===== src/rtl/sm_group_arb.sv =====
// sm_group_arb: two-requester arbiter feeding a shared GROUP_LEN-beat
// accumulator; results return tagged with the owning requester.
// Ports:
//   clk, rst (async, active-low)
//   req0_*/req1_* : dval/operand-pair in, rdy out
//   acc_dval/acc_i: beat to accumulator; acc_o_dval/acc_o: result back
//   res_dval/res_id/res_o: tagged result; gcnt0/gcnt1: group counters
// Build option: define SM_GROUP_ARB_STAT_EN to enable the saturating
// per-requester group counters (otherwise gcnt0/gcnt1 tie to 0).
module sm_group_arb #(
  parameter int GROUP_LEN = 3,
  parameter int CNT_W     = 8
) (
  input  logic             clk,
  input  logic             rst,
  input  logic             req0_dval,
  input  logic [3:0]       req0_i [2],
  output logic             req0_rdy,
  input  logic             req1_dval,
  input  logic [3:0]       req1_i [2],
  output logic             req1_rdy,
  output logic             acc_dval,
  output logic [3:0]       acc_i [2],
  input  logic             acc_o_dval,
  input  logic [6:0]       acc_o,
  output logic             res_dval,
  output logic             res_id,
  output logic [6:0]       res_o,
  output logic [CNT_W-1:0] gcnt0,
  output logic [CNT_W-1:0] gcnt1
);

  localparam int BW = (GROUP_LEN > 1) ? $clog2(GROUP_LEN) : 1;
  localparam logic [BW-1:0] LAST = BW'(GROUP_LEN - 1);

  typedef enum logic [1:0] {
    IDLE     = 2'd0,
    GRANT0   = 2'd1,
    GRANT1   = 2'd2,
    WAIT_RES = 2'd3
  } state_t;

  state_t        r_state;
  logic [BW-1:0] r_beat_cnt;
  logic          r_prio;
  logic          r_owner;
  logic          r_rdy0;
  logic          r_rdy1;
  logic          w_res;

  // rdy flags are registered alongside the state so they are
  // already valid in the first GRANT cycle.
  always_ff @(posedge clk or negedge rst) begin
    if (!rst) begin
      r_state    <= IDLE;
      r_beat_cnt <= '0;
      r_prio     <= 1'b0;
      r_owner    <= 1'b0;
      r_rdy0     <= 1'b0;
      r_rdy1     <= 1'b0;
    end else begin
      unique case (r_state)
        IDLE: begin
          if (req0_dval && (!req1_dval || !r_prio)) begin
            r_state <= GRANT0;
            r_rdy0  <= 1'b1;
          end else if (req1_dval) begin
            r_state <= GRANT1;
            r_rdy1  <= 1'b1;
          end
        end
        GRANT0: begin
          if (req0_dval) begin
            if (r_beat_cnt == LAST) begin
              r_beat_cnt <= '0;
              r_owner    <= 1'b0;
              r_rdy0     <= 1'b0;
              r_state    <= WAIT_RES;
            end else begin
              r_beat_cnt <= r_beat_cnt + BW'(1);
            end
          end
        end
        GRANT1: begin
          if (req1_dval) begin
            if (r_beat_cnt == LAST) begin
              r_beat_cnt <= '0;
              r_owner    <= 1'b1;
              r_rdy1     <= 1'b0;
              r_state    <= WAIT_RES;
            end else begin
              r_beat_cnt <= r_beat_cnt + BW'(1);
            end
          end
        end
        WAIT_RES: begin
          if (acc_o_dval) begin
            r_prio  <= ~r_owner;
            r_state <= IDLE;
          end
        end
        default: r_state <= IDLE;
      endcase
    end
  end

  assign req0_rdy = r_rdy0;
  assign req1_rdy = r_rdy1;

  // Beat path is purely combinational: the accumulator sees the
  // granted requester's operands in the same cycle.
  assign acc_dval = (req0_dval & r_rdy0) | (req1_dval & r_rdy1);
  assign acc_i[0] = r_rdy1 ? req1_i[0] : req0_i[0];
  assign acc_i[1] = r_rdy1 ? req1_i[1] : req0_i[1];

  // Returns outside WAIT_RES are stray and dropped.
  assign w_res    = (r_state == WAIT_RES) & acc_o_dval;
  assign res_dval = w_res;
  assign res_id   = w_res & r_owner;
  assign res_o    = w_res ? acc_o : 7'd0;

`ifdef SM_GROUP_ARB_STAT_EN
  logic [CNT_W-1:0] r_gcnt0;
  logic [CNT_W-1:0] r_gcnt1;

  always_ff @(posedge clk or negedge rst) begin
    if (!rst) begin
      r_gcnt0 <= '0;
      r_gcnt1 <= '0;
    end else if (w_res) begin
      if (!r_owner && (r_gcnt0 != '1))
        r_gcnt0 <= r_gcnt0 + CNT_W'(1);
      if (r_owner && (r_gcnt1 != '1))
        r_gcnt1 <= r_gcnt1 + CNT_W'(1);
    end
  end

  assign gcnt0 = r_gcnt0;
  assign gcnt1 = r_gcnt1;
`else
  assign gcnt0 = '0;
  assign gcnt1 = '0;
`endif

endmodule


===== config.mk =====
export PLATFORM = asap7
export DESIGN_NAME = sm_group_arb
export DESIGN_NICKNAME = d
export VERILOG_FILES = /design/src/rtl/sm_group_arb.sv
export SDC_FILE = /design/constraint.sdc
export NUM_CORES = 1
export LEC_CHECK = 0
export ABC_AREA = 1
export BUFFER_PORTS_ARGS = -buffer_cell BUFx2_ASAP7_75t_R
export CAP_MARGIN = 40
export CORE_AREA = 1 1 6.9 7.1
export CORNER = BC
export CTS_CLUSTER_DIAMETER = 8
export DETAILED_ROUTE_END_ITERATION = 8
export DIE_AREA = 0 0 7.9 8.1
export PLACE_DENSITY_LB_ADDON = 0.15
export SLEW_MARGIN = 15
export SYNTH_ARGS = -nofsm -noshare
export SYNTH_HDL_FRONTEND = slang
export SYNTH_SLANG_ARGS = --single-unit
export TNS_END_PERCENT = 20

===== constraint.sdc =====
# times in ps, capacitances in fF
create_clock -name clk -period 154 [get_ports clk]
set_input_delay 23.1 -clock clk [delete_from_list [all_inputs] [get_ports clk]]
set_output_delay 23.1 -clock clk [all_outputs]
set_load 1 [all_outputs]

===== asap7_excerpts/config.mk =====
# Excerpt of asap7/config.mk
# A value set with ?= is a default, which the design's own settings replace.
export DONT_USE_CELLS          = *x1p*_ASAP7* *xp*_ASAP7*
export DONT_USE_CELLS          += SDF* ICG*
export IO_PLACER_H             ?= M4
export IO_PLACER_V             ?= M5
export MIN_ROUTING_LAYER       ?= M2
export MIN_CLK_ROUTING_LAYER   ?= M4
export MAX_ROUTING_LAYER       ?= M7

===== asap7_excerpts/tech.lef =====
# Excerpt of asap7/lef/asap7_tech_1x_201209.lef
LAYER M2
  TYPE ROUTING ;
  DIRECTION HORIZONTAL ;
  WIDTH 0.018 ;
  PITCH 0.045 0.036 ;
END M2
LAYER M3
  TYPE ROUTING ;
  DIRECTION VERTICAL ;
  PITCH 0.036 ;
  WIDTH 0.018 ;
END M3
LAYER M4
  TYPE ROUTING ;
  DIRECTION HORIZONTAL ;
  PITCH 0.048 ;
  WIDTH 0.024 ;
END M4
LAYER M5
  TYPE ROUTING ;
  DIRECTION VERTICAL ;
  PITCH 0.048 ;
  WIDTH 0.024 ;
END M5
LAYER M6
  TYPE ROUTING ;
  DIRECTION HORIZONTAL ;
  PITCH 0.064 ;
  WIDTH 0.032 ;
END M6
LAYER M7
  TYPE ROUTING ;
  DIRECTION VERTICAL ;
  PITCH 0.064 ;
  WIDTH 0.032 ;
  TYPE ROUTING ;
  DIRECTION VERTICAL ;
END M7
# Excerpt of asap7/lef/asap7sc7p5t_28_R_1x_220121a.lef
SITE asap7sc7p5t
  CLASS CORE ;
  SIZE 0.054 BY 0.270 ;
END asap7sc7p5t

===== asap7_excerpts/setRC.tcl =====
# Excerpt of asap7/setRC.tcl
# Resistance in kohm and capacitance in fF, per um of wire. Final timing uses extracted values instead.
set_layer_rc -layer M2 -resistance 4.62311E-02 -capacitance 1.84542E-01
set_layer_rc -layer M3 -resistance 3.63251E-02 -capacitance 1.53955E-01
set_layer_rc -layer M4 -resistance 2.03083E-02 -capacitance 1.89434E-01
set_layer_rc -layer M5 -resistance 1.93005E-02 -capacitance 1.71593E-01
set_layer_rc -layer M6 -resistance 1.18619E-02 -capacitance 1.76146E-01
set_layer_rc -layer M7 -resistance 1.25311E-02 -capacitance 1.47030E-01
set_wire_rc -signal -resistance 3.23151E-02 -capacitance 1.73323E-01
set_wire_rc -clock -resistance 5.13971E-02 -capacitance 1.44549E-01

===== asap7_excerpts/cells.lib =====
/* Parts of the Liberty data used for synthesis and timing (excerpt, values as in the source).
   Cells: for some kinds of gate, the type with the most total area after synthesis (run 1). Some
   cells of the worst setup path after layout (run 1) are included. Some of that path's arcs have
   their delay table, in full. Further tables are examples, with their first few index points only.
   Units and nominal conditions, the same in each file, are given once. Other cells, attributes and
   tables are omitted. */
/* asap7/lib/NLDM/asap7sc7p5t_INVBUF_RVT_FF_nldm_220122.lib.gz */
library (asap7sc7p5t_INVBUF_RVT_FF_nldm_211120) {
  delay_model : table_lookup;
  capacitive_load_unit (1,ff);
  leakage_power_unit : "1pW";
  time_unit : "1ps";
  voltage_unit : "1V";
  nom_temperature : 0;
  nom_voltage : 0.77;
  operating_conditions (PVT_0P77V_0C) {
    process : 1;
    temperature : 0;
    voltage : 0.77;
  }
  lu_table_template (delay_template_7x7_x1) {
    variable_1 : input_net_transition;
    variable_2 : total_output_net_capacitance;
  }
  power_lut_template (power_template_7x7_x1) {
    variable_1 : input_transition_time;
    variable_2 : total_output_net_capacitance;
  }
  cell (BUFx2_ASAP7_75t_R) {
    area : 0.0729;
    leakage_power () {
      value : 86.9786;
    }
    pin (Y) {
      direction : output;
      function : "A";
      internal_power () {
        related_pin : "A";
        rise_power (power_template_7x7_x1) {
          index_1 ("5, 10");
          index_2 ("1.44, 2.88, 5.76");
          values ( \
            "0.225307, 0.235589, 0.246502", \
            "0.218563, 0.227516, 0.237905" \
          );
        }
      }
    }
    pin (A) {
      direction : input;
      capacitance : 0.577042;
    }
  }
  cell (BUFx6f_ASAP7_75t_R) {
    area : 0.1458;
    pin (Y) {
      direction : output;
      function : "A";
      timing () {
        related_pin : "A";
        timing_sense : positive_unate;
        timing_type : combinational;
        cell_fall (delay_template_7x7_x1) {
          index_1 ("5, 10, 20, 40, 80, 160, 320");
          index_2 ("2.88, 5.76, 11.52, 23.04, 46.08, 92.16, 184.32");
          values ( \
            "11.6621, 13.293, 16.0337, 20.8956, 30.1405, 48.369, 84.7359", \
            "13.3651, 14.9841, 17.745, 22.5971, 31.841, 50.0699, 86.4332", \
            "16.4406, 18.0847, 20.795, 25.6444, 34.9128, 53.1437, 89.5148", \
            "20.8547, 22.59, 25.426, 30.38, 39.6808, 57.9089, 94.2168", \
            "27.0463, 28.9333, 31.9833, 37.1106, 46.4456, 64.7215, 101.006", \
            "35.7222, 37.8226, 41.1084, 46.4533, 55.8543, 74.0139, 110.301", \
            "48.2373, 50.5824, 54.2681, 60.1279, 69.7688, 87.9994, 124.265" \
          );
        }
      }
    }
    pin (A) {
      direction : input;
      capacitance : 1.33316;
    }
  }
}
/* asap7/lib/NLDM/asap7sc7p5t_SIMPLE_RVT_FF_nldm_211120.lib.gz */
library (asap7sc7p5t_SIMPLE_RVT_FF_nldm_250407) {
  lu_table_template (delay_template_7x7) {
    variable_1 : input_net_transition;
    variable_2 : total_output_net_capacitance;
  }
  cell (AND2x2_ASAP7_75t_R) {
    area : 0.08748;
    cell_leakage_power : 91.3895;
    leakage_power () {
      value : 91.3895;
    }
    pin (Y) {
      direction : output;
      function : "(A * B)";
    }
    pin (A) {
      direction : input;
      capacitance : 0.565527;
    }
    pin (B) {
      direction : input;
      capacitance : 0.577011;
    }
  }
  cell (AND3x1_ASAP7_75t_R) {
    area : 0.08748;
    pin (Y) {
      direction : output;
      function : "(A * B * C)";
      timing () {
        related_pin : "A";
        timing_sense : positive_unate;
        timing_type : combinational;
        cell_rise (delay_template_7x7) {
          index_1 ("5, 10, 20, 40, 80, 160, 320");
          index_2 ("0.72, 1.44, 2.88, 5.76, 11.52, 23.04, 46.08");
          values ( \
            "16.0344, 18.6404, 23.0903, 31.0843, 46.3355, 76.5464, 136.823", \
            "17.3127, 19.9042, 24.3472, 32.3537, 47.6155, 77.8285, 138.107", \
            "19.8466, 22.4517, 26.9087, 34.9106, 50.1874, 80.3965, 140.697", \
            "23.2598, 25.891, 30.4629, 38.6268, 53.9673, 84.1819, 144.492", \
            "28.0943, 30.7526, 35.2763, 43.4149, 58.9087, 89.3045, 149.595", \
            "34.8629, 37.6854, 42.2992, 50.426, 65.7889, 96.2693, 156.899", \
            "44.3464, 47.5245, 52.4611, 60.7998, 76.2058, 106.644, 167.15" \
          );
        }
      }
    }
    pin (A) {
      direction : input;
      capacitance : 0.653322;
    }
    pin (B) {
      direction : input;
      capacitance : 0.612447;
    }
    pin (C) {
      direction : input;
      capacitance : 0.645417;
    }
  }
  cell (NAND2x1_ASAP7_75t_R) {
    area : 0.08748;
    cell_leakage_power : 73.0228;
    leakage_power () {
      value : 73.0228;
    }
    pin (Y) {
      direction : output;
      function : "(!A) + (!B)";
    }
    pin (A) {
      direction : input;
      capacitance : 1.07898;
    }
    pin (B) {
      direction : input;
      capacitance : 1.08055;
    }
  }
  cell (NOR2x2_ASAP7_75t_R) {
    area : 0.1458;
    pin (Y) {
      direction : output;
      function : "(!A * !B)";
      timing () {
        related_pin : "B";
        timing_sense : negative_unate;
        timing_type : combinational;
        cell_rise (delay_template_7x7) {
          index_1 ("5, 10, 20, 40, 80, 160, 320");
          index_2 ("1.44, 2.88, 5.76, 11.52, 23.04, 46.08, 92.16");
          values ( \
            "6.09016, 8.06951, 11.8775, 19.3542, 34.1921, 63.8194, 123.039", \
            "7.48035, 9.57951, 13.4041, 20.9057, 35.7729, 65.4195, 124.63", \
            "9.25752, 12.0381, 16.54, 24.08, 38.9748, 68.6449, 127.871", \
            "11.6423, 15.2468, 21.14, 30.3126, 45.4381, 75.0007, 134.34", \
            "14.76, 19.5049, 27.2185, 39.2934, 57.8292, 88.1072, 147.358", \
            "18.9692, 25.131, 35.1373, 51.0353, 75.4672, 112.901, 173.518", \
            "24.5708, 32.5985, 45.5831, 66.4232, 98.5469, 147.987, 223.113" \
          );
        }
      }
    }
    pin (A) {
      direction : input;
      capacitance : 2.10831;
    }
    pin (B) {
      direction : input;
      capacitance : 2.22658;
    }
  }
}
/* asap7/lib/NLDM/asap7sc7p5t_SEQ_RVT_FF_nldm_220123.lib */
library (asap7sc7p5t_SEQ_RVT_FF_nldm_220123) {
  power_lut_template (passive_power_template_7x1) {
    variable_1 : input_transition_time;
  }
  cell (DFFASRHQNx1_ASAP7_75t_R) {
    area : 0.37908;
    leakage_power () {
      value : 190.671;
    }
    pin (QN) {
      direction : output;
      function : "IQN";
    }
    pin (CLK) {
      direction : input;
      capacitance : 0.503152;
      internal_power () {
        when : "(!D * !RESETN * !SETN * !QN)";
        rise_power (passive_power_template_7x1) {
          index_1 ("5, 10");
          values ( \
            "0.3345, 0.32966" \
          );
        }
      }
    }
    pin (D) {
      direction : input;
      capacitance : 0.623429;
    }
    pin (RESETN) {
      direction : input;
      capacitance : 0.802909;
    }
    pin (SETN) {
      direction : input;
      capacitance : 1.16446;
    }
    ff (IQN,IQNN) {
      clear : "!SETN";
      clocked_on : "CLK";
      next_state : "!D";
      preset : "!RESETN";
    }
  }
}

* The excerpt's cells in the synthesized netlist (run 1) *
instances and area
  cell type                      number  area of all instances (µm²)
  DFFASRHQNx1                    8       3.033
  BUFx2                          18      1.312
  AND2x2                         10      0.875
  NAND2x1                        9       0.787
  AND3x1                         7       0.612
  NOR2x2                         4       0.583
  BUFx6f                         2       0.292
  types not in the excerpt (21)  56      5.686
  total                          114     13.180

* Worst setup path after layout (run 1), arc by arc *
Extracted parasitics: loads include the wires, and delays are computed at the effective capacitance, not at the whole load.

launch
  path type = reg2out
  launch clock arrival = 26.9 ps

arc by arc
  cell type    pins     transitions  wire delay to the input (ps)  slew at the input (ps)  output load (fF)  cell delay (ps)  output arrival (ps)
  DFFASRHQNx1  CLK->QN  rise->fall   0.0                           10.8                    1.37              41.8             68.7
  BUFx6f       A->Y     fall->fall   0.1                           18.6                    3.57              16.3             85.1
  NOR2x2       B->Y     fall->rise   0.3                           6.9                     3.56              9.4              94.8
  BUFx6f       A->Y     rise->rise   0.4                           17.5                    5.11              15.8             111.0
  AND3x1       A->Y     rise->rise   0.3                           9.0                     0.81              17.3             128.7
  BUFx3        A->Y     rise->rise   0.1                           9.8                     1.26              12.8             141.6

at the end point
  arrival = 141.7 ps
  data required time = 130.9 ps
  slack = -10.8 ps

==> results_dict.tcl, run 1 <==
set metrics [dict create \
    fillers 224 \
    vias 1121 \
    drt_pass1_iterations 2 \
    die_h_um 8.100 \
    avgSynthCellArea_um2 0.1156 \
    cts_max_level 1 \
    path_buf_inv 3 \
    utilization 0.5404 \
    maxSlewHeadroom 0.8560 \
    drt_iter0_drc 16 \
    crit_path_start_kind "flip-flop" \
    endpoint_kind "output pin" \
    cp_top_family "buffers and inverters" \
    drtAntennaViolNets 0 \
    clk_latency_ps 27 \
    syn-instance-count 114 \
    worstPathMaxFanout 7 \
    grt_pass1_vias 1138 \
    cts_sinks 8 \
    ys_types 28 \
    drive_above_1_share 0.4915 \
    p_leak_nw 10.55 \
    synth-seq-cells 8 \
    drcViolationCount 0 \
    status "complete, but fails checks" \
    cpPeakStageDelay_ps 42 \
    final_cell_mix "BUFx2, TIELOx1, BUFx3, AND2x2" \
    fmax_mhz 6068 \
    setup_ws_ps -10.81 \
    wirelength_um 294 \
    fin_cells 221 \
    overflow 0 \
    yosys_warnings 1 \
    worstMarginPinSlew_ps 46.09 \
    synth_top_area_share 0.2301 \
    place_inst 213 \
    wire_per_inst_um 1.330 \
    placed_area_um2 17.89 \
    crit_top_cell "BUFx6f" \
    cts_inserted_buffers 3 \
    die_w_um 7.900 \
    cp.arrival_ps 142 \
    insertedDiodeCount 0 \
    grt_max_degree 11 \
    synth.area.top_cells "DFFASRHQNx1, BUFx2, AND2x2" \
    io_buffers 47 \
    hp-class "in -> async" \
    gp_congestion 0.5058 \
    syn_to_final_growth_pct 42.04 \
    hold_viol 0 \
    synth_top_area_cell "DFFASRHQNx1" \
    violations "negative setup slack" \
    clock_path_buffers 2 \
    final_cell_area_um2 18.72 \
    path_cells "BUFx6f -> NOR2x2 -> BUFx6f -> AND3x1 -> BUFx3" \
    tritoncts "built" \
    final_common_cell "BUFx2" \
    cp_data_required_time_ps 131 \
    io_pins 64 \
    avgViaCountPerCell 5.072 \
    ys_seq_area_frac 0.2301 \
    drv_slew 0 \
    core_um2 34.64 \
    final_nets 207 \
    rows 22 \
    worst_clock_skew_ps 1.123 \
    gr-usage-all-layers 0.05795 \
    clkTransAtPathRegs_ps 11 \
    start_util 0.3805 \
    grt_pass1_wl_um 476 \
    cp_slowest_cell "DFFASRHQNx1" \
    fin_total_pwr_mw 0.9847 \
    hpwl_um 257.9 \
    power.density_nw_per_um2 52600 \
    fin_crit_sh 1.070 \
    rsz0062_at_grt "true" \
    finalSetupViolations 23 \
    fin_crit_ps 164.8 \
    path_class "reg -> out" \
    dieArea_um2 63.99 \
    root_buffer "BUFx2" \
    netlist_area_um2 13.18 \
    max_cap_viol_count 0 \
    ir_drop_mv 21.05 \
]
path summary, 6_finish.rpt:
kind,from,endpoint,slack [ps],depth (start not counted)
worst min register to register,req0_rdy$_DFFE_PN0P_,req0_rdy$_DFFE_PN0P_,40,1
worst max-delay path,r_state[1]$_DFFE_PN0P_,res_o[5],-11,5
min in group clk,acc_o_dval,r_prio$_DFFE_PN0P_,32,4
worst min-delay path,rst,r_beat_cnt[0]$_DFFE_PN0P_,4,2
max in group asynchronous,rst,r_beat_cnt[1]$_DFFE_PN0P_,139,2
worst max register to register,r_state[1]$_DFFE_PN0P_,r_state[1]$_DFFE_PN0P_,-9,8
worst reg2reg max path, stage delays in order (launching register included):
cell and delay (ps):
DFFASRHQNx1 42, BUFx6f 16, BUFx4f 17, XNOR2x1 24
NOR2x2 12, INVx2 8, NAND2x2 9, OAI21x1 11
NAND2x2 10
stage by stage:
step                      hold WS, ps  TNS [ps]  setup WS (ps)
after global routing            3.555    -299.3         -15.66
final                           3.965    -171.6         -10.81
after detailed placement        28.34         0          4.057
after CTS                       3.984    -177.2         -10.40
after global placement          28.26         0          6.079
after floorplan                 6.197         0          5.133
power breakdown:
group / internal (mW) / switching, mW / leakage, nW
sequential: 0.141 / 0.0321 / 0.957
combinational: 0.345 / 0.416 / 9.46
clock: 0.0260 / 0.0248 / 0.130
total: 0.512 / 0.473 / 10.5
cells in the mapped netlist:
| cell type | count |
|---|---|
| AND2x2 | 10 |
| AND2x4 | 1 |
| AND3x1 | 7 |
| AND4x1 | 1 |
| AO21x1 | 8 |
| AO22x1 | 1 |
| AOI211x1 | 1 |
| AOI21x1 | 5 |
| AOI22x1 | 1 |
| BUFx2 | 18 |
| BUFx3 | 1 |
| BUFx6f | 2 |
| DFFASRHQNx1 | 8 |
| INVx1 | 9 |
| INVx2 | 2 |
| INVx3 | 1 |
| INVx4 | 2 |
| NAND2x1 | 9 |
| NAND2x2 | 4 |
| NAND3x1 | 4 |
| NOR2x1 | 4 |
| NOR2x2 | 4 |
| NOR3x1 | 2 |
| OAI21x1 | 5 |
| OR4x2 | 1 |
| TIEHIx1 | 1 |
| TIELOx1 | 1 |
| XNOR2x1 | 1 |
sequential cells by signal (all words and copies together) (netlist names):
| register | cells |
|---|---|
| r_beat_cnt | 2 |
| r_state | 2 |
| r_owner | 1 |
| r_prio | 1 |
| req0_rdy | 1 |
| req1_rdy | 1 |
area by class of cell:
class | count | area, um^2 | area share
sequential | 8 | 3.033 | 0.1620
multi-input combinational | 69 | 7.611 | 0.4065
timing repair buffer | 59 | 4.768 | 0.2547
clock buffer | 3 | 0.2187 | 0.01168
tap | 44 | 1.283 | 0.06854
inverter | 14 | 0.7582 | 0.04050
tie | 24 | 1.050 | 0.05607
cell families (layout without fill, tap and decap cells):
kind of cell    count (synthesis)  in the layout  synth area share
compound gates                 21             21            0.1759
xor+xnor                        1              1           0.01327
buf+inv                        35             76            0.1858
flops                           8              8            0.2301
other cells                     2             24          0.006637
simple gates                   47             47            0.3883
timing repair:
item,CTS,global route
setup endpoints to repair,18,23
pin swaps,11,3
endpoints found under the hold margin,8,0
setup buffers,4,1
hold buffers,1,0
gates resized for setup,12,1
layer usage:
| layer | track usage | routed length, um | up-vias |
|---|---|---|---|
| M7 | 0 | 0 | - |
| M1 | - | - | 446 |
| M6 | 0 | 0 | 0 |
| M5 | 0.03098 | 32 | 0 |
| M2 | 0.1011 | 78 | 546 |
| M4 | 0.03836 | 47 | 42 |
| M3 | 0.1154 | 135 | 87 |
Power figures use the tool's default switching activity.
==> run 2, diff against run 1 <==
--- a/config.mk
+++ b/config.mk
@@ -8,11 +8,12 @@
 export ABC_AREA = 1
 export BUFFER_PORTS_ARGS = -buffer_cell BUFx2_ASAP7_75t_R
 export CAP_MARGIN = 40
-export CORE_AREA = 1 1 6.9 7.1
+export CORE_AREA = 1 1 6.8 7
 export CORNER = BC
+export CTS_BUF_LIST = BUFx8_ASAP7_75t_R
 export CTS_CLUSTER_DIAMETER = 8
 export DETAILED_ROUTE_END_ITERATION = 8
-export DIE_AREA = 0 0 7.9 8.1
+export DIE_AREA = 0 0 7.8 8
 export PLACE_DENSITY_LB_ADDON = 0.15
 export SLEW_MARGIN = 15
 export SYNTH_ARGS = -nofsm -noshare
==> run 2 against run 1 <==
  * The flow still finishes with violations (negative setup slack)
  * Critical path depth decreased by 1
  * First-iteration DRC count is 38% higher
  * Core utilization grew 4.0 points
  * Register-to-register slack about the same
  * Hold slack worse by 2.5 ps
  * Highest routed layer unchanged
==> results_dict.tcl, run 2 (synthesis gave the netlist of run 1 again) <==
set metrics [dict create \
    grt_pass1_vias 1136 \
    finalSetupViolations 22 \
    fin_crit_ps 167.0 \
    dp_slack_ps 4.808 \
    hold_viol 0 \
    status "complete, but fails checks" \
    drcViolationCount 0 \
    cts_max_level 1 \
    violations "negative setup slack" \
    hp-class "in -> async" \
    syn_to_final_growth_pct 43.03 \
    fillers 194 \
    io_pins 64 \
    cp.arrival_ps 144 \
    fmax_mhz 5988 \
    grt_max_degree 11 \
    final_common_cell "BUFx2" \
    drive_above_1_share 0.4915 \
    insertedDiodeCount 0 \
    die_h_um 8 \
    path_class "reg -> out" \
    worst_clock_skew_ps 0.6839 \
    worstMarginPinSlew_ps 46.29 \
    root_buffer "BUFx8" \
    cts_sinks 8 \
    final_cell_area_um2 18.85 \
    endpoint_kind "output pin" \
    tritoncts "built" \
    hpwl_um 262.7 \
    gp_congestion 0.5040 \
    tns_ps -245.8 \
    cpPeakStageDelay_ps 49 \
    wirelength_um 299 \
    dieArea_um2 62.40 \
    rrSetupSlack_ps -10 \
    gr-usage-all-layers 0.06060 \
    crit_start "r_state[0]$_DFFE_PN0P_" \
    vias 1121 \
    worstPathMaxFanout 7 \
    final_nets 207 \
    avgViaCountPerCell 5.119 \
    setup_ws_ps -12.99 \
    die_w_um 7.800 \
    placed_area_um2 17.80 \
    place_inst 210 \
    rsz0062_at_grt "true" \
    fin_crit_sh 1.084 \
    ir_drop_mv 21.16 \
    ff2ff_path_depth 7 \
    final_cell_mix "BUFx2, BUFx3, TIELOx1, AND2x2" \
    clk_latency_ps 32 \
    drv_slew 0 \
    io_buffers 47 \
    max_cap_viol_count 0 \
    grt_pass1_wl_um 485 \
    overflow 0 \
    reg2reg_to "r_state[1]$_DFFE_PN0P_" \
    cp_data_required_time_ps 131 \
    wire_per_inst_um 1.365 \
    cp-endpoint "res_o[2]" \
    crit_path_start_kind "flip-flop" \
    rows 21 \
    r2r_start "r_state[0]$_DFFE_PN0P_" \
    cp_slowest_cell "DFFASRHQNx1" \
    path_cells "NOR2x2 -> BUFx6f -> AND3x1 -> BUFx3" \
    fin_cells 219 \
    maxSlewHeadroom 0.8553 \
    clkTransAtPathRegs_ps 8 \
    top_regs "r_beat_cnt: 2 flops, r_state: 2 flops" \
    p_leak_nw 10.83 \
    drt_pass1_iterations 2 \
    core_um2 32.46 \
    cts_inserted_buffers 3 \
    start_util 0.4061 \
    power.density_nw_per_um2 54170 \
    clock_path_buffers 2 \
    drt_iter0_drc 22 \
    drtAntennaViolNets 0 \
]
[run 2: power by group]
group	total (mW)	leakage [nW]	switching (mW)	internal, mW
logic	0.722	9.41	0.402	0.321
clock network	0.119	0.457	0.0312	0.0878
registers	0.180	0.957	0.0383	0.142
total	1.02	10.8	0.471	0.550
[run 2: critical path, delay by kind of cell, from the launching register on]
kind	cells	cell delay, ps
buffers and inverters	2	30
and+or+nand+nor	2	33
DFF	1	49
[run 2: through the flow]
| stage | utilization | total power, mW | hold slack [ps] |
|---|---|---|---|
| after floorplan | - | 0.7483 | 6.197 |
| after global placement | 0.5485 | 0.8771 | 28.33 |
| after detailed placement | 0.5485 | 0.8833 | 28.25 |
| after CTS | 0.5764 | 1.025 | 1.657 |
| after global routing | 0.5809 | 1.062 | 2.505 |
| final | 0.5809 | 1.021 | 1.491 |
[run 2: per-layer routing]
layer,wire length (um),GRT usage,part of all wire,vias up
M5,26,0.03245,0.087,0
M4,42,0.03591,0.14,40
M7,0,0,0,-
M3,144,0.1241,0.48,89
M1,-,-,-,447
M2,85,0.1054,0.28,545
M6,0,0,0,0
[run 2: layout make-up]
| cell class | instances | area (um^2) | area share |
|---|---|---|---|
| inverter | 14 | 0.7582 | 0.04022 |
| tap | 42 | 1.225 | 0.06497 |
| multi-input combinational | 69 | 7.611 | 0.4037 |
| tie | 24 | 1.050 | 0.05568 |
| timing repair buffer | 59 | 4.651 | 0.2467 |
| clock buffer | 3 | 0.5249 | 0.02784 |
| sequential | 8 | 3.033 | 0.1609 |
[run 2: repair_timing]
item,CTS,global route
hold endpoints to repair,8,0
endpoints found under the setup margin,19,25
gates resized for setup,9,0
hold buffers,1,0
pin swaps,10,3
cloned,0,0
setup buffers,2,5
[run 2: worst min path at each step]
stage / slack (ps) / end / cells past startpoint / start
after CTS: 2 / r_owner$_DFFE_PN0P_ / 2 / rst
after global routing: 3 / r_owner$_DFFE_PN0P_ / 2 / rst
after detailed placement: 28 / r_beat_cnt[0]$_DFFE_PN0P_ / 1 / rst
after floorplan: 6 / r_beat_cnt[0]$_DFFE_PN0P_ / 0 / rst
after global placement: 28 / r_prio$_DFFE_PN0P_ / 1 / rst
final: 1 / r_owner$_DFFE_PN0P_ / 2 / rst
==> run 3, diff against run 2 <==
--- a/config.mk
+++ b/config.mk
@@ -8,12 +8,12 @@
 export ABC_AREA = 1
 export BUFFER_PORTS_ARGS = -buffer_cell BUFx2_ASAP7_75t_R
 export CAP_MARGIN = 40
-export CORE_AREA = 1 1 6.8 7
+export CORE_AREA = 1 1 7.1 6.7
 export CORNER = BC
 export CTS_BUF_LIST = BUFx8_ASAP7_75t_R
 export CTS_CLUSTER_DIAMETER = 8
 export DETAILED_ROUTE_END_ITERATION = 8
-export DIE_AREA = 0 0 7.8 8
+export DIE_AREA = 0 0 8.1 7.7
 export PLACE_DENSITY_LB_ADDON = 0.15
 export SLEW_MARGIN = 15
 export SYNTH_ARGS = -nofsm -noshare
==> run 3 against run 2 <==
  * The run still ends with negative setup slack unresolved
  * Global-route usage is 0.084 points lower
  * Via count down 0.36%
  * Hold slack better by 0.28 ps
  * First-iteration DRC count decreased by 45%
  * Core utilization down 0.18 points
  * Die area is essentially flat
  * Combinational power is 6.0% higher
  * Critical path type unchanged
  * Critical endpoint is now res_o[0]
  * Largest cell class unchanged
==> results_dict.tcl, run 3 (synthesis gave the netlist of run 1 again) <==
set metrics [dict create \
    dp_slack_ps 3.483 \
    rows 20 \
    wirelength_m2_um 93 \
    die_h_um 7.700 \
    syn_to_final_growth_pct 43.48 \
    wirelength_um 293 \
    gp_congestion 0.4946 \
    crit_path_start_kind "flip-flop" \
    top_regs "r_beat_cnt: 2 flops, r_state: 2 flops" \
    fin_cells 217 \
    hold_viol 0 \
    fin_crit_sh 1.089 \
    root_buffer "BUFx8" \
    wl_m3_um 130 \
    finalSetupViolations 23 \
    cts_inserted_buffers 3 \
    io_pins 64 \
    drt_pass1_iterations 2 \
    worstPathMaxFanout 7 \
    clk_latency_ps 32 \
    worstMarginPinSlew_ps 45.68 \
    clkTransAtPathRegs_ps 8 \
    avgViaCountPerCell 5.147 \
    maxSlewHeadroom 0.8573 \
    fin_total_pwr_mw 1.053 \
    grt_pass1_wl_um 486 \
    cts_sinks 8 \
    endpoint_kind "output pin" \
    p_leak_nw 10.89 \
    final_cell_area_um2 18.91 \
    final_cell_mix "BUFx2, BUFx3, TIELOx1, AND2x2" \
    drtAntennaViolNets 0 \
    rsz0062_at_grt "true" \
    gr-usage-all-layers 0.05977 \
    ff2ff_path_depth 7 \
    start_util 0.4036 \
    wire_per_inst_um 1.350 \
    insertedDiodeCount 0 \
    grt_pass1_vias 1137 \
    power.density_nw_per_um2 55660 \
    violations "negative setup slack" \
    hold_ws_ps 1.773 \
    hpwl_um 264.3 \
    drt_iter0_drc 12 \
    drive_above_1_share 0.4915 \
    setup_ws_ps -13.65 \
    grt_max_degree 11 \
    tritoncts "built" \
    place_inst 209 \
    drcViolationCount 0 \
    utilization 0.5790 \
    tns_ps -242.9 \
    cp_data_required_time_ps 131 \
    overflow 0 \
    hp-class "in -> async" \
    max_cap_viol_count 0 \
    clock_path_buffers 2 \
    vias 1117 \
    cp.arrival_ps 145 \
    io_buffers 47 \
    path_class "reg -> out" \
    m4WireLength_um 41 \
    drv_slew 0 \
    fin_crit_ps 167.6 \
    die_w_um 8.100 \
    ir_drop_mv 10.37 \
    status "complete, but fails checks" \
    dieArea_um2 62.37 \
    cts_max_level 1 \
    fillers 194 \
    final_nets 207 \
    core_um2 32.66 \
    worst_clock_skew_ps 0.6876 \
    placed_area_um2 17.77 \
    fmax_mhz 5965 \
    final_common_cell "BUFx2" \
]
-- run 3: cell types whose count changed in the layout (fill, tap and decap cells not counted) --
cell,delta
BUFx3,-2
BUFx6f,+2
-- run 3: path summary, 6_finish.rpt --
path	start	to	slack (ps)
hold reg to reg	req0_rdy$_DFFE_PN0P_	req0_rdy$_DFFE_PN0P_	40
setup reg to reg	r_state[1]$_DFFE_PN0P_	r_state[1]$_DFFE_PN0P_	-12
hold / removal	rst	r_owner$_DFFE_PN0P_	2
min in group clk	acc_o_dval	r_prio$_DFFE_PN0P_	26
max in group asynchronous	rst	req1_rdy$_DFFE_PN0P_	143
setup / recovery	r_state[1]$_DFFE_PN0P_	res_o[0]	-14
-- run 3: worst max-delay path, stage by stage, from the launching register on --
cell and delay [ps]:
DFFASRHQNx1 41, BUFx6f 16, NOR2x2 10, BUFx6f 15, AND3x1 17, BUFx3 13
-- run 3: final cells by class --
| cell class | count | area, um^2 | share of cell area |
|---|---|---|---|
| Clock buffer | 3 | 0.5249 | 0.02776 |
| Tie cell | 24 | 1.050 | 0.05551 |
| Inverter | 14 | 0.7582 | 0.04009 |
| Sequential cell | 8 | 3.033 | 0.1604 |
| Tap cell | 40 | 1.166 | 0.06168 |
| Timing Repair Buffer | 59 | 4.768 | 0.2521 |
| Multi-Input combinational cell | 69 | 7.611 | 0.4025 |
-- run 3: metal layers --
| metal | up-vias | part of all wire | global-route usage |
|---|---|---|---|
| M1 | 447 | - | - |
| M2 | 553 | 0.32 | 0.1162 |
| M3 | 80 | 0.44 | 0.1176 |
| M4 | 37 | 0.14 | 0.03303 |
| M5 | 0 | 0.096 | 0.02766 |
| M6 | 0 | 0 | 0 |
| M7 | - | 0 | 0 |
-- run 3: power by group --
part | internal, mW | total (mW) | switching [mW] | leakage (nW)
Combinational | 0.347 | 0.765 | 0.418 | 9.48
Sequential | 0.142 | 0.170 | 0.0281 | 0.957
Clock | 0.0877 | 0.117 | 0.0297 | 0.457
-- run 3: what timing repair did --
action	CTS	global route
resized for setup	10	1
endpoints found under the hold margin	8	0
cloned	0	0
pin swaps	10	2
setup buffers	3	1
setup endpoints to repair	18	24
hold buffers	1	0
